**src/rtl/pipe_pkg.sv**
```systemverilog
// Shared definitions for the MIPS front-end pipeline registers: next-PC select
// encodings, reset defaults and bit positions within the decoded control bundle.
package pipe_pkg;

    typedef enum logic [1:0] {
        PCSRC_PC4    = 2'd0,
        PCSRC_BRANCH = 2'd1,
        PCSRC_JUMP   = 2'd2,
        PCSRC_JR     = 2'd3
    } pcsrc_e;

    localparam logic [31:0] NOP_INSTR        = 32'h0000_0000;
    localparam logic [31:0] DEFAULT_RESET_PC = 32'h8000_0000;
    localparam int          DEFAULT_CTRL_W   = 16;
    localparam int          DEFAULT_CNT_W    = 16;

    // Control bundle layout produced by the decoder.
    localparam int CTRL_REGWRITE_BIT = 0;
    localparam int CTRL_MEMTOREG_BIT = 1;
    localparam int CTRL_MEMWRITE_BIT = 2;
    localparam int CTRL_MEMREAD_BIT  = 3;
    localparam int CTRL_ALUSRC_BIT   = 4;
    localparam int CTRL_REGDST_BIT   = 5;

endpackage

```
**src/rtl/pipe_sat_counter.sv**
```systemverilog
// Event counter that sticks at all-ones instead of wrapping; synchronous reset.
module pipe_sat_counter #(
    parameter int W = 16
) (
    input  logic         clk,
    input  logic         reset,
    input  logic         inc,
    output logic [W-1:0] count
);

    // NOTE: sequential state is written with <= so every flop samples pre-edge values.
    always_ff @(posedge clk) begin
        if (reset) begin
            count <= '0;
        end else if (inc && (count != '1)) begin
            count <= count + W'(1);
        end
    end

endmodule

```
**src/rtl/pipe_front.sv**
```systemverilog
// PC, IF/ID and ID/EX registers of the five-stage core, steered by the hazard
// unit's stall/flush controls, plus stall and bubble event counters.
module pipe_front
    import pipe_pkg::*;
#(
    parameter logic [31:0] RESET_PC    = DEFAULT_RESET_PC,
    parameter int          CTRL_W      = DEFAULT_CTRL_W,
    parameter int          MEMREAD_BIT = CTRL_MEMREAD_BIT,
    parameter int          CNT_W       = DEFAULT_CNT_W
) (
    input  logic              clk,
    input  logic              reset,
    input  logic              IFWrite,
    input  logic              ID_Write,
    input  logic              ID_Flush,
    input  logic              EX_Flush,
    input  logic [1:0]        PCSrc,
    input  logic [31:0]       BranchTarget,
    input  logic [31:0]       JumpTarget,
    input  logic [31:0]       JrTarget,
    output logic [31:0]       IF_PC,
    input  logic [31:0]       IF_Instr,
    output logic [31:0]       ID_Instr,
    output logic [31:0]       ID_PC4,
    output logic              ID_Valid,
    input  logic [CTRL_W-1:0] ID_Ctrl,
    input  logic [31:0]       ID_DataA,
    input  logic [31:0]       ID_DataB,
    input  logic [31:0]       ID_Imm,
    input  logic [4:0]        ID_rs,
    input  logic [4:0]        ID_rt,
    input  logic [4:0]        ID_rd,
    output logic [CTRL_W-1:0] EX_Ctrl,
    output logic [31:0]       EX_DataA,
    output logic [31:0]       EX_DataB,
    output logic [31:0]       EX_Imm,
    output logic [31:0]       EX_PC4,
    output logic [4:0]        EX_rs,
    output logic [4:0]        EX_rt,
    output logic [4:0]        EX_rd,
    output logic              EX_Valid,
    output logic              EX_MemRead,
    output logic [CNT_W-1:0]  stall_cnt,
    output logic [CNT_W-1:0]  bubble_cnt
);

    logic [31:0] pc_plus4;
    logic [31:0] next_pc;

    assign pc_plus4 = IF_PC + 32'd4;

    // NOTE: next_pc gets a default before the case so no path leaves it unassigned (no latch).
    always_comb begin
        next_pc = pc_plus4;
        unique case (pcsrc_e'(PCSrc))
            PCSRC_PC4:    next_pc = pc_plus4;
            PCSRC_BRANCH: next_pc = BranchTarget;
            PCSRC_JUMP:   next_pc = JumpTarget;
            PCSRC_JR:     next_pc = JrTarget;
        endcase
    end

    always_ff @(posedge clk) begin
        if (reset) begin
            IF_PC <= RESET_PC;
        end else if (IFWrite) begin
            IF_PC <= next_pc;
        end
    end

    // A flush squashes the slot even while ID_Write is low (jump squashing a held slot).
    always_ff @(posedge clk) begin
        if (reset || ID_Flush) begin
            ID_Instr <= NOP_INSTR;
            ID_PC4   <= '0;
            ID_Valid <= 1'b0;
        end else if (ID_Write) begin
            ID_Instr <= IF_Instr;
            ID_PC4   <= pc_plus4;
            ID_Valid <= 1'b1;
        end
    end

    // ID/EX never holds; a bubble zeroes rt and MemRead so it cannot re-trigger load-use.
    always_ff @(posedge clk) begin
        if (reset || EX_Flush) begin
            EX_Ctrl  <= '0;
            EX_DataA <= '0;
            EX_DataB <= '0;
            EX_Imm   <= '0;
            EX_PC4   <= '0;
            EX_rs    <= '0;
            EX_rt    <= '0;
            EX_rd    <= '0;
            EX_Valid <= 1'b0;
        end else begin
            EX_Ctrl  <= ID_Ctrl;
            EX_DataA <= ID_DataA;
            EX_DataB <= ID_DataB;
            EX_Imm   <= ID_Imm;
            EX_PC4   <= ID_PC4;
            EX_rs    <= ID_rs;
            EX_rt    <= ID_rt;
            EX_rd    <= ID_rd;
            EX_Valid <= ID_Valid;
        end
    end

    assign EX_MemRead = EX_Ctrl[MEMREAD_BIT];

    pipe_sat_counter #(.W(CNT_W)) u_stall_cnt (
        .clk   (clk),
        .reset (reset),
        .inc   (~IFWrite),
        .count (stall_cnt)
    );

    pipe_sat_counter #(.W(CNT_W)) u_bubble_cnt (
        .clk   (clk),
        .reset (reset),
        .inc   (EX_Flush),
        .count (bubble_cnt)
    );

endmodule

```
**config.mk**
```make
export PLATFORM = asap7
export DESIGN_NAME = pipe_front
export DESIGN_NICKNAME = d
export VERILOG_FILES = /design/src/rtl/pipe_pkg.sv /design/src/rtl/pipe_sat_counter.sv /design/src/rtl/pipe_front.sv
export SDC_FILE = /design/constraint.sdc
export NUM_CORES = 1
export LEC_CHECK = 0
export ABC_AREA = 1
export ABC_CLOCK_PERIOD_IN_PS = 200
export BUFFER_PORTS_ARGS = -buffer_cell BUFx3_ASAP7_75t_R
export CAP_MARGIN = 20
export CORE_ASPECT_RATIO = 1.2
export CORE_MARGIN = 1
export CORE_UTILIZATION = 46
export CORNER = BC
export CTS_CLUSTER_DIAMETER = 50
export DETAILED_ROUTE_END_ITERATION = 10
export MAX_ROUTING_LAYER = M5
export PLACE_DENSITY = 0.82
export SLEW_MARGIN = 10
export SYNTH_ARGS = -nofsm -noshare
export SYNTH_HDL_FRONTEND = slang
export SYNTH_SLANG_ARGS = --single-unit
```
**constraint.sdc**
```tcl
# times in ps, capacitances in fF
create_clock -name clk -period 200 [get_ports clk]
set_input_delay 10 -clock clk [delete_from_list [all_inputs] [get_ports clk]]
set_output_delay 10 -clock clk [all_outputs]
set_load 0.5 [all_outputs]
```
### After elaboration in Yosys (flattened, before gate mapping)

Index checks and enable logic that the tools add are counted.

* magnitude comparators: 0
* $add $sub $neg: 3
* eq/ne operators: 5
* multiplexer cells: 1
* divide/modulo/power cells: 0
* reduce and logical (&&, ||, !) cells: 5
* bitwise operators: 1
* shift-type cells: 0
* multipliers: 0

Operators by type and width (number)
* $pmux W32 S4: 1
* $add A16 B1 Y16 const B: 2
* $add A32 B3 Y32 const B: 1
* $ne A16 B16 Y1 const B: 2
* $eq A2 B2 Y1 const B: 2
* $eq A2 B1 Y1 const B: 1
* $logic_and A1 B1 Y1: 2
* $logic_not A2 Y1: 1
* $logic_or A1 B1 Y1: 2
* $not A1 Y1: 1

* output and inout bits: 290
* RAM bits: 0
* latch bits: 0
* logic and storage cells: 30
* input bits: 263
* register bits after elaboration: 289
* memories kept: 0
* bits in read-only memories: 0

### Longest topological paths before layout

Gate-level depths: netlist of the first run.

* depth after elaboration: 2
* depth in mapped cells: 9
* mapped depth without buffers: 9

### Hierarchy

A second synthesis of the first run with hierarchy kept.

* cells, all modules: 1624
* area, all modules: 193.345 sq um

Modules (own cells, without submodules)
* pipe_front: instances 1, area each 161.240 sq um, cells each 1344
* pipe_sat_counter: instances 2, area each 16.053 sq um, cells each 140

### Worst setup path after synthesis of the first run

No wires, ideal clock.

* kind: register to register
* start point: register u_bubble_cnt.count[0]
* end point: register u_bubble_cnt.count[0]
* slack: -6.2 ps
* stages on the path, launching flop included: 10
* data arrival time: 190.8 ps
* library setup time: 15.4 ps
* path through: DFFHQNx1 > NOR2x2 > NAND2x2 > NOR2x2 > NAND3x2 > NOR2x2 > INVx6 > NAND2x2 > AND2x2 > NOR2x2

* word-level cells in the longest chain between the ends: 2

RTL lines
* start: declaration: RTL line pipe_sat_counter.sv:8 `output logic [W-1:0] count`
* start signal: assignment: RTL line pipe_sat_counter.sv:16 `count <= count + W'(1);`
* parallel branches: the longest is 2 deep, another holds $add A16 B1 Y16

Several ways; the timed one is not identified.
A chain may end at the register's enable or synchronous reset.

### Final worst setup path of the first run

* start point: register u_bubble_cnt.count[1]
* end point: register u_bubble_cnt.count[0]

* word-level cells in the longest chain between the ends: 2

RTL lines
* $ne A16 B16 Y1: RTL line pipe_sat_counter.sv:15 `end else if (inc && (count != '1)) begin`
* $logic_and A1 B1 Y1: RTL line pipe_sat_counter.sv:15

Every way passes these cells.

==> results of run 1 <==
==> worst paths after layout <==
path / start / end / slack (ps) / depth (start not counted)
hold / removal: ID_DataB[2] / EX_DataB[2]$_SDFF_PP0_ / 0.8 / 6
hold reg to reg: ID_PC4[16]$_SDFFE_PP0P_ / EX_PC4[16]$_SDFF_PP0_ / 33 / 1
setup reg to reg: u_bubble_cnt.count[1]$_SDFFE_PP0P_ / u_bubble_cnt.count[0]$_SDFFE_PP0P_ / -2 / 9
setup / recovery: u_bubble_cnt.count[1]$_SDFFE_PP0P_ / u_bubble_cnt.count[0]$_SDFFE_PP0P_ / -2 / 9
==> power by group <==
group	switching [mW]	total (mW)	internal [mW]	leakage [nW]
clock network	0.857	1.91	1.05	7.76
logic	0.476	1.19	0.710	145
registers	0.0585	2.32	2.26	47.2
==> logic make-up after synthesis <==
group | count (synthesis) | synth area share
simple gates | 414 | 0.2142
buf+inv | 388 | 0.1082
compound gates | 306 | 0.1881
flops | 289 | 0.4655
xor+xnor | 27 | 0.02392
==> area by class of cell <==
class,count,share of cell area
sequential,289,0.2745
timing repair buffer,1496,0.3870
clock inverter,5,0.004036
inverter,308,0.04458
tap,160,0.01519
clock buffer,23,0.02317
multi-input combinational,747,0.2515
==> state kept, by name (all words and copies together) (netlist names) <==
name and count:
EX_PC4 32, EX_rs 5, EX_Valid 1, ID_Instr 32, EX_rd 5, EX_rt 5, EX_DataA 32, ID_PC4 32
EX_DataB 32, EX_Ctrl 16, IF_PC 32, ID_Valid 1, EX_Imm 32, u_stall_cnt.count 16, u_bubble_cnt.count 16
==> metal layers <==
metal / vias up / wire [µm]
M1: 7309 / -
M2: 10320 / 2325
M3: 2253 / 4127
M4: 529 / 1041
M5: 0 / 614
M6: 0 / 0
M7: - / 0
==> per-stage QoR <==
stage          TNS (ps)  instances  setup slack (ps)  hold slack [ps]
3_3_place_gp          0       2109             6.890            21.75
6_report         -2.548       3028            -2.089           0.7671
4_1_cts               0       2567             2.213           -43.99
3_5_place_dp          0       2109             3.766            21.83
2_1_floorplan   -0.7672       1424           -0.7672            10.56
5_1_grt          -14.37       3028            -3.012           -3.126
==> cells in the final DEF, fill, tap and decap left out, drive strengths merged <==
| cell type | count |
|---|---|
| AND2 | 39 |
| AND3 | 146 |
| AND4 | 2 |
| AO21 | 46 |
| AO22 | 4 |
| AO221 | 12 |
| AOI21 | 48 |
| AOI211 | 2 |
| AOI22 | 1 |
| AOI221 | 16 |
| BUF | 1519 |
| CKINVDC | 3 |
| DFFHQN | 289 |
| INV | 310 |
| NAND2 | 82 |
| NAND3 | 18 |
| NOR2 | 113 |
| NOR3 | 3 |
| OA21 | 154 |
| OAI21 | 23 |
| OR2 | 4 |
| OR3 | 4 |
| OR4 | 3 |
| XNOR2 | 2 |
| XOR2 | 25 |
==> what timing repair did <==
| item | 4_1_cts | 5_1_grt |
|---|---|---|
| setup buffers | 0 | 3 |
| setup endpoints to repair | 0 | 5 |
| resized for setup | 0 | 2 |
| hold endpoints to repair | 227 | 217 |
| hold buffers | 430 | 458 |
==> worst register-to-register path, delay by kind of cell, from the launching register on <==
family        cells  stage delay, ps
buf+inv           1              15
simple gates      8             126
flops             1              51
==> run summary, run 1 <==
Register area: 84.30 µm²
Detailed placer's ending HPWL: 3.984 mm
M3 Use GR: 0.3402
Share of post-route cells with drive strength above 1: 0.6192
Area of the mapped netlist: 181.0 µm²
Async S/R FF share, synth: 0
GRT M4 Usage: 0.05810
Number of CTS-inserted buffers: 16
Layout area overhead: 69.64%
Most frequent CP cell: NOR2x2
Ys flop type: DFFHQNx1
Clock Skews: 8.596 ps
Longest Clk Path Bufs: 3
Slew Viols, Final: 0
Fin util: 0.7883
Failing checks: setup timing
Total die area: 477.2 µm²
Synth warn: 1
Post-Route WL: 8.109 mm
Die Ht: 23.73 µm
GPL Wtd Cong: 0.6727
Syn nets: 1,687
Final worst slack: -2.089 ps
Clock slew seen by the registers of the worst setup and hold paths: 25 ps
FF+latch count, synth: 289
Buffers on Ports: 552
Final Instance Area: 307.1 µm²
Most frequent cells after synthesis: INVx1, DFFHQNx1, OA21x2
Critical-path top delay cell: DFFHQNx1
MaxCap Viol Count: 0
Largest cells by area after synthesis: DFFHQNx1, OA21x2, INVx1
Root buffer cell: BUFx8
Most common cell in the netlist: INVx1
Buf+Inv Stages, Crit Path: 1
Insertion delay to the later sink of the worst-skew pair: 68 ps
Nets: 3,121
Placed cell areas: 233.7 µm²
Vias per Instance: 6.741
Largest delay share family, worst path: simple AND/OR/NAND/NOR gates
Period utilisation layout: 1.010
Pre-antenna DRT Iters: 5
Antenna Diode Count: 0
Hold Crit Class: in2reg
Top-area cell type share of the netlist area: 0.4655
Critical path's largest stage delay: 51 ps
CP max FO: 7
Hold Vio Cnt, Final: 0
Worst endpoint data arrival time: 260 ps
Die Wd: 20.11 µm
Synth area leader: DFFHQNx1
Seq/Total Area, Yosys: 0.4655
Pwr/cell area: 17,620 nW/µm²
Top Usage Layer GRT: M3
Peak supply drop: 0.01030 V
Total power: 5.412 mW
Leakage: 199.6 nW
Cells after synthesis: 1,424
Worst-Margin Slew: 107.2 ps
Starting Density: 0.4647
Crit path launch type: register
M2 GRT Util: 0.3139
Syn avg cell area: 0.1271 µm²
Total track usage: 0.2076
Max Freq: 4948 MHz
Area of the multi-input gates: 77.23 µm²
CTS sink count: 289
Setup crit end kind: register
Crit-path cells: NOR2x2 > NAND2x2 > NOR2x2 > NAND3x2 > NOR2x2 > INVx6 > NAND2x2 > AND2x4 > NOR2x2
Tmin final: 202.1 ps
Routed via count: 20,410
Number of global-route vias before repair: 16,310
First-pass GRT wire length: 9.492 mm
Iter 0 DRT Violations: 427
Placeable Area: 389.6 µm²
Filler Cell Count: 1,308
CTS tree: done
Kind of critical path: reg2reg
FP Rows: 80
Largest net degree at the start of global routing: 66
Unique cell type count in the Yosys netlist: 35
CTS H-Tree Depth: 1
Worst slew margin: 0.6650
Wire length per cell: 2.678 µm
Drt drc: 0
Outcome: finished with violations
CP Data Required Time: 258 ps
I/O Pins: 553
Grt total ovfl: 0
Final setup violation count: 3
Post-route ant nets: 0
No activity file was read; power rests on OpenSTA's default activity.
==> inputs of run 2 (changes only) <==
--- a/config.mk
+++ b/config.mk
@@ -7,7 +7,7 @@
 export LEC_CHECK = 0
 export ABC_AREA = 1
 export ABC_CLOCK_PERIOD_IN_PS = 200
-export BUFFER_PORTS_ARGS = -buffer_cell BUFx3_ASAP7_75t_R
+export BUFFER_PORTS_ARGS = -buffer_cell BUFx2_ASAP7_75t_R
 export CAP_MARGIN = 20
 export CORE_ASPECT_RATIO = 1.2
 export CORE_MARGIN = 1
==> run summary, run 2 (same netlist as run 1, synthesis figures left out) <==
R2R Path End: IF_PC[20]$_SDFFE_PP0P_ (was u_bubble_cnt.count[0]$_SDFFE_PP0P_)
Final worst slack: 2.941 ps (was -2.089 ps)
Crit path launch type: register (unchanged)
Total die area: 477.2 µm² (unchanged)
Placed cell areas: 225.3 µm² (was 233.7 µm²)
Share of post-route cells with drive strength above 1: 0.6153 (was 0.6192)
Number of global-route vias before repair: 16,180 (was 16,310)
Tmin final: 197.1 ps (was 202.1 ps)
Vias per Instance: 6.762 (was 6.741)
Slew Viols, Final: 0 (unchanged)
Most frequent CP cell: NOR2x2 (unchanged)
Fin util: 0.7564 (was 0.7883)
Longest Clk Path Bufs: 3 (unchanged)
Pwr/cell area: 17,250 nW/µm² (was 17,620 nW/µm²)
Post-Route WL: 7.810 mm (was 8.109 mm)
Commonest non-fill, non-tap cell in the layout: BUFx2 (unchanged)
Leakage: 182.2 nW (was 199.6 nW)
Setup crit end kind: register (unchanged)
First-pass GRT wire length: 9.305 mm (was 9.492 mm)
Most frequent cells in the layout: BUFx2, INVx1, DFFHQNx1 (was BUFx2, BUFx3, INVx1)
Worst endpoint data arrival time: 247 ps (was 260 ps)
Detailed placer's ending HPWL: 3.955 mm (was 3.984 mm)
FF-to-FF setup slack: 3 ps (was -2 ps)
Crit-path cells: NOR2x2 > NAND2x1 > NOR2x2 > BUFx6f > NAND3x1 > XOR2x2 > OAI21x1 > AOI21x1 (was NOR2x2 > NAND2x2 > NOR2x2 > NAND3x2 > NOR2x2 > INVx6 > NAND2x2 > AND2x4 > NOR2x2)
Largest delay share family, worst path: simple AND/OR/NAND/NOR gates (unchanged)
Hold path depth: 6 (unchanged)
Antenna Diode Count: 0 (unchanged)
CTS H-Tree Depth: 1 (unchanged)
Iter 0 DRT Violations: 478 (was 427)
GPL Wtd Cong: 0.6432 (was 0.6727)
CP Data Required Time: 250 ps (was 258 ps)
DP Worst Slack: 1.334 ps (was 3.766 ps)
WL M2: 2.225 mm (was 2.325 mm)
FP Rows: 80 (unchanged)
Hold Vio Cnt, Final: 0 (unchanged)
CTS tree: done (unchanged)
Routed M3 length: 3.945 mm (was 4.127 mm)
Final Instance Area: 294.7 µm² (was 307.1 µm²)
Clock Skews: 9.497 ps (was 8.596 ps)
Hold Crit Class: in2reg (unchanged)
Worst-Margin Slew: 118.0 ps (was 107.2 ps)
Drt drc: 0 (unchanged)
Grt total ovfl: 0 (unchanged)
Clock slew seen by the registers of the worst setup and hold paths: 23 ps (was 25 ps)
M4 routed WL: 1.072 mm (was 1.041 mm)
Worst R2R Path Depth: 8 (was 9)
CTS sink count: 289 (unchanged)
Highest routing layer actually used: M5 (unchanged)
Total power: 5.082 mW (was 5.412 mW)
Kind of critical path: reg2reg (unchanged)
Final setup violation count: 0 (was 3)
I/O Pins: 553 (unchanged)
Hold EP: EX_DataB[4]$_SDFF_PP0_ (was EX_DataB[2]$_SDFF_PP0_)
Nets: 3,085 (was 3,121)
Pre-antenna DRT Iters: 4 (was 5)
Largest net degree at the start of global routing: 60 (was 66)
Starting Density: 0.4647 (unchanged)
Die Wd: 20.11 µm (unchanged)
R2r startpoint: IF_PC[3]$_SDFFE_PP0P_ (was u_bubble_cnt.count[1]$_SDFFE_PP0P_)
Critical path's largest stage delay: 46 ps (was 51 ps)
Die Ht: 23.73 µm (unchanged)
Number of CTS-inserted buffers: 15 (was 16)
Total track usage: 0.2023 (was 0.2076)
Routed via count: 20,230 (was 20,410)
Outcome: completed (was finished with violations)
Max Freq: 5075 MHz (was 4948 MHz)
Root buffer cell: BUFx8 (unchanged)
MaxCap Viol Count: 0 (unchanged)
Worst slew margin: 0.6313 (was 0.6650)
Layout area overhead: 62.78% (was 69.64%)
Min-delay src: ID_DataB[4] (was ID_DataB[2])
CP max FO: 5 (was 7)
Buffers on Ports: 552 (unchanged)
Peak supply drop: 0.008887 V (was 0.01030 V)
Post-route ant nets: 0 (unchanged)
Wire length per cell: 2.611 µm (was 2.678 µm)
Critical-path top delay cell: DFFHQNx1 (unchanged)
Period utilisation layout: 0.9853 (was 1.010)
Insertion delay to the later sink of the worst-skew pair: 69 ps (was 68 ps)
Buf+Inv Stages, Crit Path: 1 (unchanged)
RSZ-0062 raised after global routing: yes
Placeable Area: 389.6 µm² (unchanged)
run 2: cell types whose count changed in the layout (fill, tap and decap cells not counted), moves of 2 or more:
cell     change
NAND2x2      +2
BUFx3      -539
NAND2x1      -2
BUFx2      +506
BUFx12       +2
BUFx24       -4
run 2: worst max path at each step:
stage	start	end	slack [ps]	cells past startpoint
2_1_floorplan	u_bubble_cnt.count[3]$_SDFFE_PP0P_	u_bubble_cnt.count[0]$_SDFFE_PP0P_	-0.8	9
3_3_place_gp	IF_PC[2]$_SDFFE_PP0P_	ID_PC4[27]$_SDFFE_PP0P_	5	8
3_5_place_dp	IF_PC[3]$_SDFFE_PP0P_	ID_PC4[27]$_SDFFE_PP0P_	1	8
4_1_cts	IF_PC[3]$_SDFFE_PP0P_	ID_PC4[27]$_SDFFE_PP0P_	-0.6	8
5_1_grt	u_bubble_cnt.count[4]$_SDFFE_PP0P_	u_bubble_cnt.count[0]$_SDFFE_PP0P_	-5	9
6_report	IF_PC[3]$_SDFFE_PP0P_	IF_PC[20]$_SDFFE_PP0P_	3	8
run 2: routing by layer:
layer / track usage / vias up
M7: - / -
M6: - / 0
M5: 0.06026 / 0
M4: 0.05606 / 525
M3: 0.3286 / 2235
M2: 0.3114 / 10230
M1: - / 7236
run 2: cell type report:
cell class,instances,area [µm²]
Inverter,308,13.69
Multi-Input combinational cell,747,77.35
Timing Repair Buffer,1461,108.0
Clock buffer,21,5.949
Sequential cell,289,84.30
Fill cell,1342,94.90
Tap cell,160,4.666
Clock inverter,5,0.7144
run 2: power by group:
group	switching (mW)	total, mW	internal [mW]
Clock	0.811	1.67	0.862
Combinational	0.465	1.09	0.629
Sequential	0.0550	2.32	2.26
run 2: worst reg2reg max path: stages (launching register included):
cell	delay, ps
DFFHQNx1	46
NOR2x2	19
NAND2x1	19
NOR2x2	17
BUFx6f	19
NAND3x1	10
XOR2x2	32
OAI21x1	9
AOI21x1	9
run 2: metrics by stage:
stage	setup TNS, ps	hold slack [ps]	cells
after global routing	-27.26	-1.444	2991
after global placement	0	22.62	2111
after floorplan	-0.7672	10.56	1424
final	0	1.053	2991
after CTS	-0.5569	-42.36	2568
after detailed placement	0	22.79	2111
run 2: timing repair:
item	CTS	global route
hold endpoints to repair	221	215
setup buffers	1	11
hold buffers	430	412
gates resized for setup	0	5
pin swaps	1	8
setup endpoints to repair	2	10
